`config.mk`:
```
export PLATFORM = ihp-sg13g2
export DESIGN_NAME = iroot_unit
export DESIGN_NICKNAME = d
export VERILOG_FILES = /design/src/rtl/iroot_unit.sv
export SDC_FILE = /design/constraint.sdc
export NUM_CORES = 1
export LEC_CHECK = 0
export BUFFER_PORTS_ARGS = -buffer_cell sg13g2_buf_2
export CORE_MARGIN = 22
export CORE_UTILIZATION = 40
export DETAILED_ROUTE_END_ITERATION = 12
export GPL_TIMING_DRIVEN = 0
export PLACE_DENSITY = 0.65
export RECOVER_POWER = 100
export SLEW_MARGIN = 5
export SYNTH_ARGS = -nofsm -noshare
export SYNTH_HDL_FRONTEND = slang
export SYNTH_SLANG_ARGS = --single-unit
```
`constraint.sdc`:
```
create_clock -name clk_i -period 2.9 [get_ports clk_i]
set_input_delay 0.435 -clock clk_i [delete_from_list [all_inputs] [get_ports clk_i]]
set_output_delay 0.435 -clock clk_i [all_outputs]
set_load 0.03 [all_outputs]
```
`src/rtl/iroot_unit.sv`:
```
// Iterative integer cube/square root: one result digit per clock cycle,
// producing floor(a^(1/3)) or floor(sqrt(a)) together with the remainder.
module iroot_unit #(
  parameter int unsigned W = 9
) (
  input  logic                 clk_i,
  input  logic                 rst_i,
  input  logic                 start_i,
  input  logic                 mode_i,
  input  logic [W-1:0]         a_i,
  output logic                 busy_o,
  output logic                 done_o,
  output logic [(W+1)/2-1:0]   y_bo,
  output logic [W-1:0]         r_bo
);

  localparam int unsigned YW  = (W + 1) / 2;
  localparam int unsigned NCB = (W + 2) / 3;
  localparam int unsigned NSQ = (W + 1) / 2;
  localparam int unsigned CW  = $clog2(NSQ);
  // Wide enough for 3y(y+1)+1 of a YW-bit root shifted by up to W-1 places.
  localparam int unsigned BW  = 2 * YW + 2 + W;

  typedef enum logic [0:0] {
    IDLE = 1'b0,
    CALC = 1'b1
  } state_t;

  state_t          state_q, state_d;
  logic [W-1:0]    x_q, x_d;
  logic [YW-2:0]   y_q, y_d;
  logic [CW-1:0]   cnt_q, cnt_d;
  logic            mode_q, mode_d;
  logic            busy_q, busy_d;
  logic            done_q, done_d;
  logic [YW-1:0]   yres_q, yres_d;
  logic [W-1:0]    rres_q, rres_d;

  logic [BW-1:0]   y2_w;
  logic [BW-1:0]   base_s;
  logic [BW-1:0]   b_s;
  logic [CW+1:0]   sh_s;
  logic            ge_s;
  logic [W-1:0]    x_it_s;
  logic [YW-1:0]   y_it_s;

  // Digit datapath: trial subtrahend, compare and conditional subtract.
  always_comb begin
    y2_w   = {{(BW-YW){1'b0}}, y_q, 1'b0};
    sh_s   = {(CW+2){1'b0}};
    base_s = {BW{1'b0}};
    if (mode_q) begin
      sh_s   = {1'b0, cnt_q, 1'b0};
      base_s = {y2_w[BW-2:0], 1'b1};
    end else begin
      sh_s   = {2'b00, cnt_q} + {1'b0, cnt_q, 1'b0};
      base_s = BW'(2'd3) * y2_w * (y2_w + BW'(1'b1)) + BW'(1'b1);
    end
    b_s    = base_s << sh_s;
    ge_s   = ({{(BW-W){1'b0}}, x_q} >= b_s);
    y_it_s = {y_q, ge_s};
    if (ge_s) begin
      x_it_s = x_q - b_s[W-1:0];
    end else begin
      x_it_s = x_q;
    end
  end

  // Control FSM next-state and result capture.
  always_comb begin
    state_d = state_q;
    x_d     = x_q;
    y_d     = y_q;
    cnt_d   = cnt_q;
    mode_d  = mode_q;
    busy_d  = busy_q;
    done_d  = 1'b0;
    yres_d  = yres_q;
    rres_d  = rres_q;
    case (state_q)
      IDLE: begin
        if (start_i) begin
          state_d = CALC;
          x_d     = a_i;
          y_d     = {(YW-1){1'b0}};
          mode_d  = mode_i;
          busy_d  = 1'b1;
          if (mode_i) begin
            cnt_d = CW'(NSQ - 1);
          end else begin
            cnt_d = CW'(NCB - 1);
          end
        end else begin
          busy_d = 1'b0;
        end
      end
      CALC: begin
        x_d = x_it_s;
        y_d = y_it_s[YW-2:0];
        if (cnt_q == {CW{1'b0}}) begin
          state_d = IDLE;
          busy_d  = 1'b0;
          done_d  = 1'b1;
          yres_d  = y_it_s;
          rres_d  = x_it_s;
        end else begin
          cnt_d = cnt_q - CW'(1'b1);
        end
      end
      default: begin
        state_d = IDLE;
        busy_d  = 1'b0;
      end
    endcase
  end

  // State and result registers with synchronous reset.
  always_ff @(posedge clk_i) begin
    if (rst_i) begin
      state_q <= IDLE;
      x_q     <= {W{1'b0}};
      y_q     <= {(YW-1){1'b0}};
      cnt_q   <= {CW{1'b0}};
      mode_q  <= 1'b0;
      busy_q  <= 1'b0;
      done_q  <= 1'b0;
      yres_q  <= {YW{1'b0}};
      rres_q  <= {W{1'b0}};
    end else begin
      state_q <= state_d;
      x_q     <= x_d;
      y_q     <= y_d;
      cnt_q   <= cnt_d;
      mode_q  <= mode_d;
      busy_q  <= busy_d;
      done_q  <= done_d;
      yres_q  <= yres_d;
      rres_q  <= rres_d;
    end
  end

  assign busy_o = busy_q;
  assign done_o = done_q;
  assign y_bo   = yres_q;
  assign r_bo   = rres_q;

endmodule

```
# Yosys cells after proc, flatten, opt, wreduce, memory -nomap -nowiden
# Cells that the tools add are included.
# op_classes
n_addsub	5
multipliers	2
order_cmp	1
eq_ne	3
n_shift	1
muxes	17
n_bitwise	1
n_reduce_logical	5
# ops
operator	count
>= comparator 9 x 21 -> 1 bit	1
left shift 21 x 5 -> 21 bit	1
2-to-1 mux 9 bit	2
one-hot mux 9 bit (2 select lines)	1
adder 13 x 1 -> 14 bit, second input constant	1
2-to-1 mux 14 bit	1
multiplier 6 x 6 -> 12 bit	1
2-to-1 mux 3 bit	3
subtractor 9 bit	1
one-hot mux 4 bit (2 select lines)	1
adder 5 x 1 -> 6 bit, second input constant	1
multiplier 2 x 4 -> 6 bit, first input constant	1
one-hot mux 3 bit (2 select lines)	1
AND reduction 2 bit	3
adder 3 x 4 -> 5 bit	1
2-to-1 mux 5 bit	1
2-to-1 mux 1 bit	4
2-to-1 mux 4 bit	1
inequality test 2 bit, second input constant	2
one-hot mux 1 bit (2 select lines)	2
zero test 3 bit	1
subtractor 3 x 1 -> 3 bit, second input constant	1
inequality test 2 x 1 -> 1 bit, second input constant	1
OR reduction 2 bit	1
NOT 1 bit	1
# word_totals
ff_bits	34
input_bits	13
output_inout_bits	16
elab_cells	44

# Longest topological paths before layout
# Gate-level depths: netlist (run 1).
# depth
depth_word	8
depth_mapped	17
mapped_depth_nobuf	12

# Worst setup path before layout (run 1)
# OpenSTA, ideal clock, no wires.
# synth_timing
path_type	register to register
startpoint	register cnt_q[1]
endpoint	register x_q[7]
setup_time_ns	0.126
arrival_time_ns	1.940
required_ns	2.774
setup_slack_ns	0.834
path_stages_with_launch	17
n_path_buf	4
period_less_slack_ns	2.066
cell_sequence	dfrbpq_1 -> buf_16 -> buf_16 -> nor2b_2 -> a221oi_1 -> o21ai_1 -> a221oi_1 -> o21ai_1 -> a21oi_1 -> or4_1 -> buf_4 -> a221oi_1 -> o21ai_1 -> buf_4 -> a21oi_2 -> mux2_1 -> a21oi_1
# synth_between
elab_chain_cells	6
word_cells_on_any_way	7
cone_classes	2 x add/sub; 1 x order compare; 1 x shift; 3 x mux
# synth_rtl
item	line_no	text
from (decl)	32	logic [CW-1:0] cnt_q, cnt_d;
from (signal assigned)	123	cnt_q <= {CW{1'b0}};
from (signal assigned)	133	cnt_q <= cnt_d;
adder 3 x 4 -> 5 bit	56	sh_s = {2'b00, cnt_q} + {1'b0, cnt_q, 1'b0};
2-to-1 mux 5 bit *	52	if (mode_q) begin
left shift 21 x 5 -> 21 bit *	59	b_s = base_s << sh_s;
>= comparator 9 x 21 -> 1 bit / subtractor 9 bit (equally long branches)	60, 63	
2-to-1 mux 9 bit *	62	if (ge_s) begin
one-hot mux 9 bit (2 select lines) *	80	case (state_q)
to (signal assigned)	121	x_q <= {W{1'b0}};
to (decl)	30	logic [W-1:0] x_q, x_d;
# Mark *: on every way between the ends. The rest lies on a longest branch, timed or not.
# A chain may end at the register's enable or synchronous reset.

# Worst setup path in the final report (run 1)
# Same ends and word-level chain as after synthesis.

==> results of run 1 <==
power groups by stage:
stage	Sequential, mW	Combinational [mW]	Clock (mW)
floorplan	0.727	0.318	0
global placement	0.714	0.428	0
global route	0.710	0.507	0.261
CTS	0.708	0.455	0.243
finish	0.708	0.464	0.237
detailed placement	0.716	0.446	0
flip-flops by register name (all words and copies together), names as in the netlist:
name,flops
r_bo,9
x_q,9
y_bo,5
y_q,4
cnt_q,3
busy_o,1
done_o,1
mode_q,1
state_q,1
cell families after synthesis:
group	Yosys count	share of synthesized area
mux	10	0.0333
flops	34	0.275
xor+xnor	14	0.0336
buf+inv	58	0.114
compound gates	156	0.262
other cells	1	0.00120
simple gates	195	0.281
placed cells by master, fill, tap and decap left out, drive strengths merged, types with 13 or more instances in the layout:
master    n
a21oi    56
inv      21
buf     120
o21ai    60
a21o     13
nand3    23
dfrbpq   34
a221oi   19
nor2b    13
nand2b   18
tiehi    34
nor2     38
nand2    49
timing repair:
| item | in CTS | in global routing |
|---|---|---|
| cloned | 0 | 0 |
| hold buffers | 0 | 0 |
| endpoints found under the setup margin | 5 | 19 |
| pin swaps | 0 | 2 |
| setup buffers | 2 | 4 |
| endpoints found under the hold margin | 0 | 0 |
| gates resized for setup | 1 | 6 |
final cells by class:
type                    instances  area, um2  share of cell area
clock inverters                 6       32.7             0.00468
plain buffers                  43        599              0.0858
inverters                      15       92.5              0.0133
multi-input cells             375       3690               0.529
clock buffers                   9        131              0.0187
repair buffers                 68        521              0.0746
flip-flops and latches         34       1670               0.239
tie cells                      34        247              0.0354
worst max-delay path: cells and delay by family (launching register included):
family	cells	cell delay [ns]
compound gates	7	0.94
mux	1	0.21
xor+xnor	1	0.17
simple gates	3	0.37
flops	1	0.21
buf+inv	6	0.69
through the flow:
stage | setup WS (ns) | power, mW | instance area [um2]
5_1_grt | 0.00929 | 1.48 | 6980
4_1_cts | 0.0371 | 1.41 | 6970
3_5_place_dp | -0.0562 | 1.16 | 6790
2_1_floorplan | 0.834 | 1.04 | 6290
6_report | 0.169 | 1.41 | 6980
3_3_place_gp | 0.553 | 1.14 | 6540
per-layer routing:
metal | vias up | GRT usage | wire [um]
Metal5 | - | 0.000626 | 19
Metal4 | 3 | 0.00275 | 1090
Metal1 | 1856 | - | -
Metal2 | 1705 | 0.181 | 7310
Metal3 | 178 | 0.115 | 6950
worst paths after layout:
check | end | slack [ns] | cells after the start | start
hold / removal | y_bo[3] | 0.30 | 2 | y_bo[3]
setup reg to reg | x_q[7] | 0.17 | 18 | cnt_q[1]
hold reg to reg | y_bo[3] | 0.30 | 2 | y_bo[3]
setup / recovery | x_q[7] | 0.17 | 18 | cnt_q[1]
==> out/metrics.yaml, run 1 <==
ys.flop_type: "dfrbpq_1"
slowest_delay_ns: 0.21
grt_start_max_net_pins: 9
synthCells: 468
required_ns: 3.00
status: "finished, final reports clean"
critical_path_class: "flop to flop"
fin_nets: 593
start_util: 0.407
share_comb_of_total_power: 0.329
antenna_found_initial: 0
port_buffers: 27
drc: 0
grt_pass1_wl_um: 23800
routed_via_density: 6.41
diodes: 0
drive_gt1_frac: 0.113
h-tree-depth: 3
netlist_area_um2: 6050
seqPwrFrac: 0.502
cp_cell_sequence: "buf_16 > buf_16 > buf_1 > nor2b_2 > buf_8 > buf_1 > xnor2_1 > nor4_1 > or2_1 > o21ai_1 > a21oi_1 > a21o_1 > a221oi_1 > o21ai_1 > buf_4 > a21oi_2 > mux2_1 > a21oi_1"
fmax_mhz: 366
p_per_area_nw_per_um2: 202
ant_nets: 0
cts_buffers: 9
ys_seq_area_frac: 0.275
synth_area_leaders: "dfrbpq_1 (28%), o21ai_1 (9.0%), a21oi_1 (8.2%)"
whs_ns: 0.300
clockBufferDepth: 2
rsz0062_at_grt: "false"
hold_violations: 0
crit_path_start_kind: "flop"
clock-sinks: 34
setup_violations: 0
die_w_um: 167
power.share.clock: 0.168
dr.pass1.iters: 4
wl_per_cell_um: 26.3
synth_cell_types: 38
die_y_um: 167
synth.avg_cell_area_um2: 12.9
synth_seq_cells: 34
power.internal_mw: 0.995
min_period_ns: 2.73
ys.warnings.count: 1
area_growth_pct: 15.3
fanout_violations: 0
tns_ns: 0
ioPinCount: 29
slowest_stage: "dfrbpq_1"
taps: 0
max_slew_margin: 0.870
worstPathMaxFanout: 8
yosys.cell_count.top_type: "o21ai_1"
synth_top_area_share: 0.275
hp-class: "flop to flop"
first_global_vias: 3666
yosys.area.top_type: "dfrbpq_1"
drv_cap: 0
gp_congestion: 0.505
slew_violations: 0
vias: 3742
row_count: 32
fill_cells: 957
irDropWorstVdd_uv: 3130
utilization: 0.470
place_inst: 563
stdcell_count: 584
first_iter_violations: 292
skew_ns: 0.00725
swShare: 0.294
switchingPower_mw: 0.414
worstMarginPinSlew_ns: 0.326
overflow: 0
arrival_ns: 2.83
core_area_um2: 14900
groute.usage.overall: 0.0729
clkLatencyLatePin_ns: 0.23
p_leak_nw: 518
wl_um: 15400
dp_hpwl_um: 12300
fin_crit_sh: 0.942
cts_tree: "done"
ys_top_cells_by_count: "o21ai_1 (60), a21oi_1 (55), nand2_1 (48), nor2_1 (35), dfrbpq_1 (34)"
clock-root-buffer: "buf_4"
worstSetupEndpointType: "flop"
die-area_um2: 27900
clk_pin_slew_worst_paths_ns: 0.04
(Power assumes the default switching activity.)
==> run 2: changes to the inputs <==
--- a/config.mk
+++ b/config.mk
@@ -5,7 +5,9 @@
 export SDC_FILE = /design/constraint.sdc
 export NUM_CORES = 1
 export LEC_CHECK = 0
+export ABC_CLOCK_PERIOD_IN_PS = 2900
 export BUFFER_PORTS_ARGS = -buffer_cell sg13g2_buf_2
+export CORE_ASPECT_RATIO = 1.75
 export CORE_MARGIN = 22
 export CORE_UTILIZATION = 40
 export DETAILED_ROUTE_END_ITERATION = 12
==> run 2 against run 1 <==
Compared with the run above:
- non-clock buffer count fell by 2
- final cell count is 0.34% lower
- combinational power barely moved
- die area grew 1.5%
- routed wire length rose by 2.0%
- register-to-register slack worse by 0.08 ns
- critical path type unchanged
==> out/metrics.yaml, run 2 (synthesized netlist as in run 1, its figures left out) <==
status: "finished, final reports clean"
gp_congestion: 0.523
dr.pass1.iters: 5
port_buffers: 27
fin_nets: 591
seqCellArea_um2: 1670
grt_start_max_net_pins: 9
max_slew_margin: 0.837
overflow: 0
worstSetupEndpointType: "flop"
vias: 3852
clk_pin_slew_worst_paths_ns: 0.03
utilization: 0.476
required_ns: 2.94
irDropWorstVdd_uv: 5700
skew_ns: 0.00268
power.total_mw: 1.55
die_y_um: 207
slew_violations: 0
setup_violations: 0
layout_commonest_cell: "buf_1"
die-area_um2: 28300
fill_cells: 946
core_area_um2: 14700
first_iter_violations: 343
drive_gt1_frac: 0.107
multiInputGateArea_um2: 3680
clock-sinks: 34
critical_path_class: "flop to flop"
stdcell_count: 582
dp_hpwl_um: 12900
grt_pass1_wl_um: 23800
whs_ns: 0.297
cts_buffers: 9
area_growth_pct: 15.7
crit_path_start_kind: "flop"
taps: 0
most-common-layout-cells: "buf_1 (66), o21ai_1 (60), a21oi_1 (55)"
die_w_um: 137
fanout_violations: 0
fin_crit_sh: 0.971
antenna_found_initial: 0
drc: 0
diodes: 0
clock-root-buffer: "buf_8"
ioPinCount: 29
wl_um: 15700
place_inst: 563
worstMarginPinSlew_ns: 0.408
routed_via_density: 6.62
clockBufferDepth: 2
drv_cap: 0
p_leak_nw: 505
wl_per_cell_um: 26.9
fmax_mhz: 355
ant_nets: 0
hold_violations: 0
first_global_vias: 3523
arrival_ns: 2.86
cts_tree: "done"
h-tree-depth: 3
p_per_area_nw_per_um2: 221
worstPathMaxFanout: 8
clkLatencyLatePin_ns: 0.17
hp-class: "flop to flop"
row_count: 42
start_util: 0.412
groute.usage.overall: 0.0764
min_period_ns: 2.82
[run 2: cell types whose count changed in the layout (fill, tap and decap cells not counted)]
cell	change
nand2_2	-1
buf_8	+10
nor2b_1	+1
buf_4	-10
nand2b_2	-1
nand2b_1	+1
buf_16	-1
nand2_1	+1
buf_1	-1
nor2b_2	-1
[run 2: timing repair]
action	CTS	global route
pin swaps	0	2
setup buffers	2	2
hold buffers	0	0
gates resized for setup	0	4
setup endpoints to repair	3	18
[run 2: worst paths after layout]
path	slack, ns	endpoint	startpoint	cells after the start
hold / removal	0.30	y_bo[2]	y_bo[2]	2
hold reg to reg	0.30	y_bo[2]	y_bo[2]	2
setup reg to reg	0.08	r_bo[2]	cnt_q[1]	19
setup / recovery	0.08	r_bo[2]	cnt_q[1]	19
[run 2: where the power goes]
part	internal, mW	switching [mW]
clock	0.234	0.139
combinational	0.192	0.275
sequential	0.690	0.0207
[run 2: through the flow]
stage               worst slack, ns  TNS, ns  cell area (um2)
global placement              0.473        0             6540
global route                -0.0223  -0.0599             7010
detailed placement          -0.0375  -0.0422             6790
finish                       0.0845        0             7010
floorplan                     0.834        0             6290
CTS                          0.0166        0             7070
[run 2: critical path, cell delays in order, from the launching register on]
cell and delay (ns):
dfrbpq_1 0.17, buf_2 0.12, buf_16 0.09, buf_1 0.18, nor2b_1 0.18, buf_8 0.10
buf_1 0.18, xnor2_1 0.20, nor4_1 0.11, or2_1 0.12, o21ai_1 0.09, buf_2 0.13
a21oi_1 0.10, a21o_1 0.13, a221oi_1 0.17, o21ai_1 0.08, buf_4 0.11, a221oi_1 0.18
xnor2_1 0.15, a21oi_1 0.09
[run 2: area by class of cell]
| class | instances | share of cell area |
|---|---|---|
| buffer | 43 | 0.0793 |
| sequential | 34 | 0.238 |
| tie | 34 | 0.0352 |
| clock inverter | 6 | 0.00466 |
| timing repair buffer | 66 | 0.0743 |
| clock buffer | 9 | 0.0303 |
| multi-input combinational | 375 | 0.525 |
| inverter | 15 | 0.0132 |
[run 2: per-layer routing]
metal   global-route usage  wire, um
Metal4              0.0188      2190
Metal3              0.0842      5330
Metal2               0.226      8150
Metal5                   0         9
==> run 3: changes to the inputs <==
--- a/config.mk
+++ b/config.mk
@@ -7,10 +7,11 @@
 export LEC_CHECK = 0
 export ABC_CLOCK_PERIOD_IN_PS = 2900
 export BUFFER_PORTS_ARGS = -buffer_cell sg13g2_buf_2
-export CORE_ASPECT_RATIO = 1.75
+export CORE_ASPECT_RATIO = 0.6
 export CORE_MARGIN = 22
 export CORE_UTILIZATION = 40
 export DETAILED_ROUTE_END_ITERATION = 12
+export GPL_ROUTABILITY_DRIVEN = 0
 export GPL_TIMING_DRIVEN = 0
 export PLACE_DENSITY = 0.65
 export RECOVER_POWER = 100
==> run 3 against run 2 <==
Compared with the run above:
- largest power group unchanged
- maximum frequency up 2.7%
- design area up 0.23%
- combinational power up 1%
- highest routed layer unchanged
- sequential share of layout area down 0.055 points
- via count down 5.3%
- sequential cell count unchanged
==> out/metrics.yaml, run 3 (synthesized netlist as in run 1, its figures left out) <==
fanout_violations: 0
clockBufferDepth: 2
tns_ns: 0
rsz0062_at_grt: "false"
drv_cap: 0
taps: 0
overflow: 0
ioPinCount: 29
fmax_mhz: 365
share_comb_of_total_power: 0.303
clock-sinks: 34
crit_path_start_kind: "flop"
area_growth_pct: 16.0
drive_gt1_frac: 0.108
row_count: 25
switchingPower_mw: 0.446
fin_ws_ns: 0.157
die_w_um: 203
dp_hpwl_um: 12900
layout_commonest_cell: "buf_1"
setup_violations: 0
skew_ns: 0.00403
dr_wl_metal4_um: 496
drc: 0
cp_cell_sequence: "buf_16 > buf_16 > buf_1 > nor2b_2 > buf_8 > buf_1 > xnor2_1 > nor4_1 > or2_1 > o21ai_1 > buf_2 > a21oi_1 > a21o_1 > a221oi_1 > o21ai_1 > buf_4 > a221oi_1 > xnor2_1 > a21oi_1"
slew_violations: 0
p_per_area_nw_per_um2: 223
fin_crit_sh: 0.946
core_area_um2: 15000
required_ns: 2.94
seqPwrFrac: 0.455
cts_tree: "done"
worstSetupEndpointType: "flop"
dr.pass1.iters: 4
swShare: 0.285
ant_nets: 0
groute.usage.overall: 0.0746
min_period_ns: 2.74
cts_buffers: 9
first_global_vias: 3792
utilization: 0.469
slowest_delay_ns: 0.21
first_iter_violations: 241
p_leak_nw: 522
critical_path_class: "flop to flop"
fin_nets: 591
place_ws_ns: -0.0691
cp_top_family: "buffers and inverters"
routed_via_density: 6.27
max_slew_margin: 0.850
worstMarginPinSlew_ns: 0.375
power.total_mw: 1.56
wl_metal3_um: 8460
die_y_um: 139
path_buf_inv: 7
grt_start_max_net_pins: 9
fill_cells: 957
metal2Wirelength_um: 6580
most-common-layout-cells: "buf_1 (68), o21ai_1 (60), a21oi_1 (55)"
power.share.clock: 0.243
h-tree-depth: 3
port_buffers: 27
fin_area_um2: 7020
worstPathMaxFanout: 8
wl_per_cell_um: 26.8
irDropWorstVdd_uv: 3620
antenna_found_initial: 0
start_util: 0.404
slowest_stage: "dfrbpq_1"
power.internal_mw: 1.12
hold_violations: 0
diodes: 0
die-area_um2: 28300
clkLatencyLatePin_ns: 0.17
arrival_ns: 2.78
grt_pass1_wl_um: 24500
dpl_cell_area_um2: 6790
clock-root-buffer: "buf_8"
vias: 3648
status: "finished, final reports clean"
wl_um: 15600
hp-class: "flop to flop"
clk_pin_slew_worst_paths_ns: 0.03
## run 3: path summary, 6_finish.rpt
path | startpoint | to | slack [ns] | cells past startpoint
max reg2reg | cnt_q[1] | r_bo[2] | 0.16 | 19
max | cnt_q[1] | r_bo[2] | 0.16 | 19
min | y_bo[3] | y_bo[3] | 0.30 | 2
min reg2reg | y_bo[3] | y_bo[3] | 0.30 | 2
## run 3: worst reg2reg max path, delay by kind of cell (launching register included)
kind | cells | stage delay, ns
AO/OA/AOI/OAI | 7 | 0.83
XOR/XNOR | 2 | 0.37
buffers and inverters | 7 | 0.83
flip-flops | 1 | 0.21
AND/OR/NAND/NOR | 3 | 0.38
## run 3: area by class of cell
type | count | area, um2 | area share
clock buffers | 9 | 212 | 0.0302
multi-input cells | 375 | 3690 | 0.526
flip-flops and latches | 34 | 1670 | 0.237
repair buffers | 66 | 521 | 0.0742
plain buffers | 43 | 559 | 0.0796
inverters | 15 | 92.5 | 0.0132
tie cells | 34 | 247 | 0.0351
clock inverters | 6 | 32.7 | 0.00465
## run 3: routing by layer
| layer | GRT usage | vias to the layer above | share of wire |
|---|---|---|---|
| Metal4 | 0.000635 | 9 | 0.032 |
| Metal5 | 0.000611 | - | 0.0058 |
| Metal1 | - | 1863 | - |
| Metal3 | 0.150 | 114 | 0.54 |
| Metal2 | 0.145 | 1662 | 0.42 |
## run 3: power groups by stage
| stage | clock network, mW | logic [mW] | registers (mW) |
|---|---|---|---|
| 3_5_place_dp | 0 | 0.449 | 0.717 |
| 5_1_grt | 0.405 | 0.513 | 0.715 |
| 2_1_floorplan | 0 | 0.318 | 0.727 |
| 4_1_cts | 0.385 | 0.469 | 0.712 |
| 3_3_place_gp | 0 | 0.433 | 0.716 |
| 6_report | 0.380 | 0.473 | 0.711 |
## run 3: per-stage QoR
step                hold slack, ns  cells
finish                       0.295    582
global route                 0.321    582
CTS                          0.300    580
detailed placement           0.292    563
global placement             0.288    528
floorplan                    0.283    501
## run 3: repair_timing
action | CTS | global route
setup buffers | 2 | 2
hold buffers | 0 | 0
endpoints found under the setup margin | 5 | 18
gates resized for setup | 1 | 4
pin swaps | 0 | 1
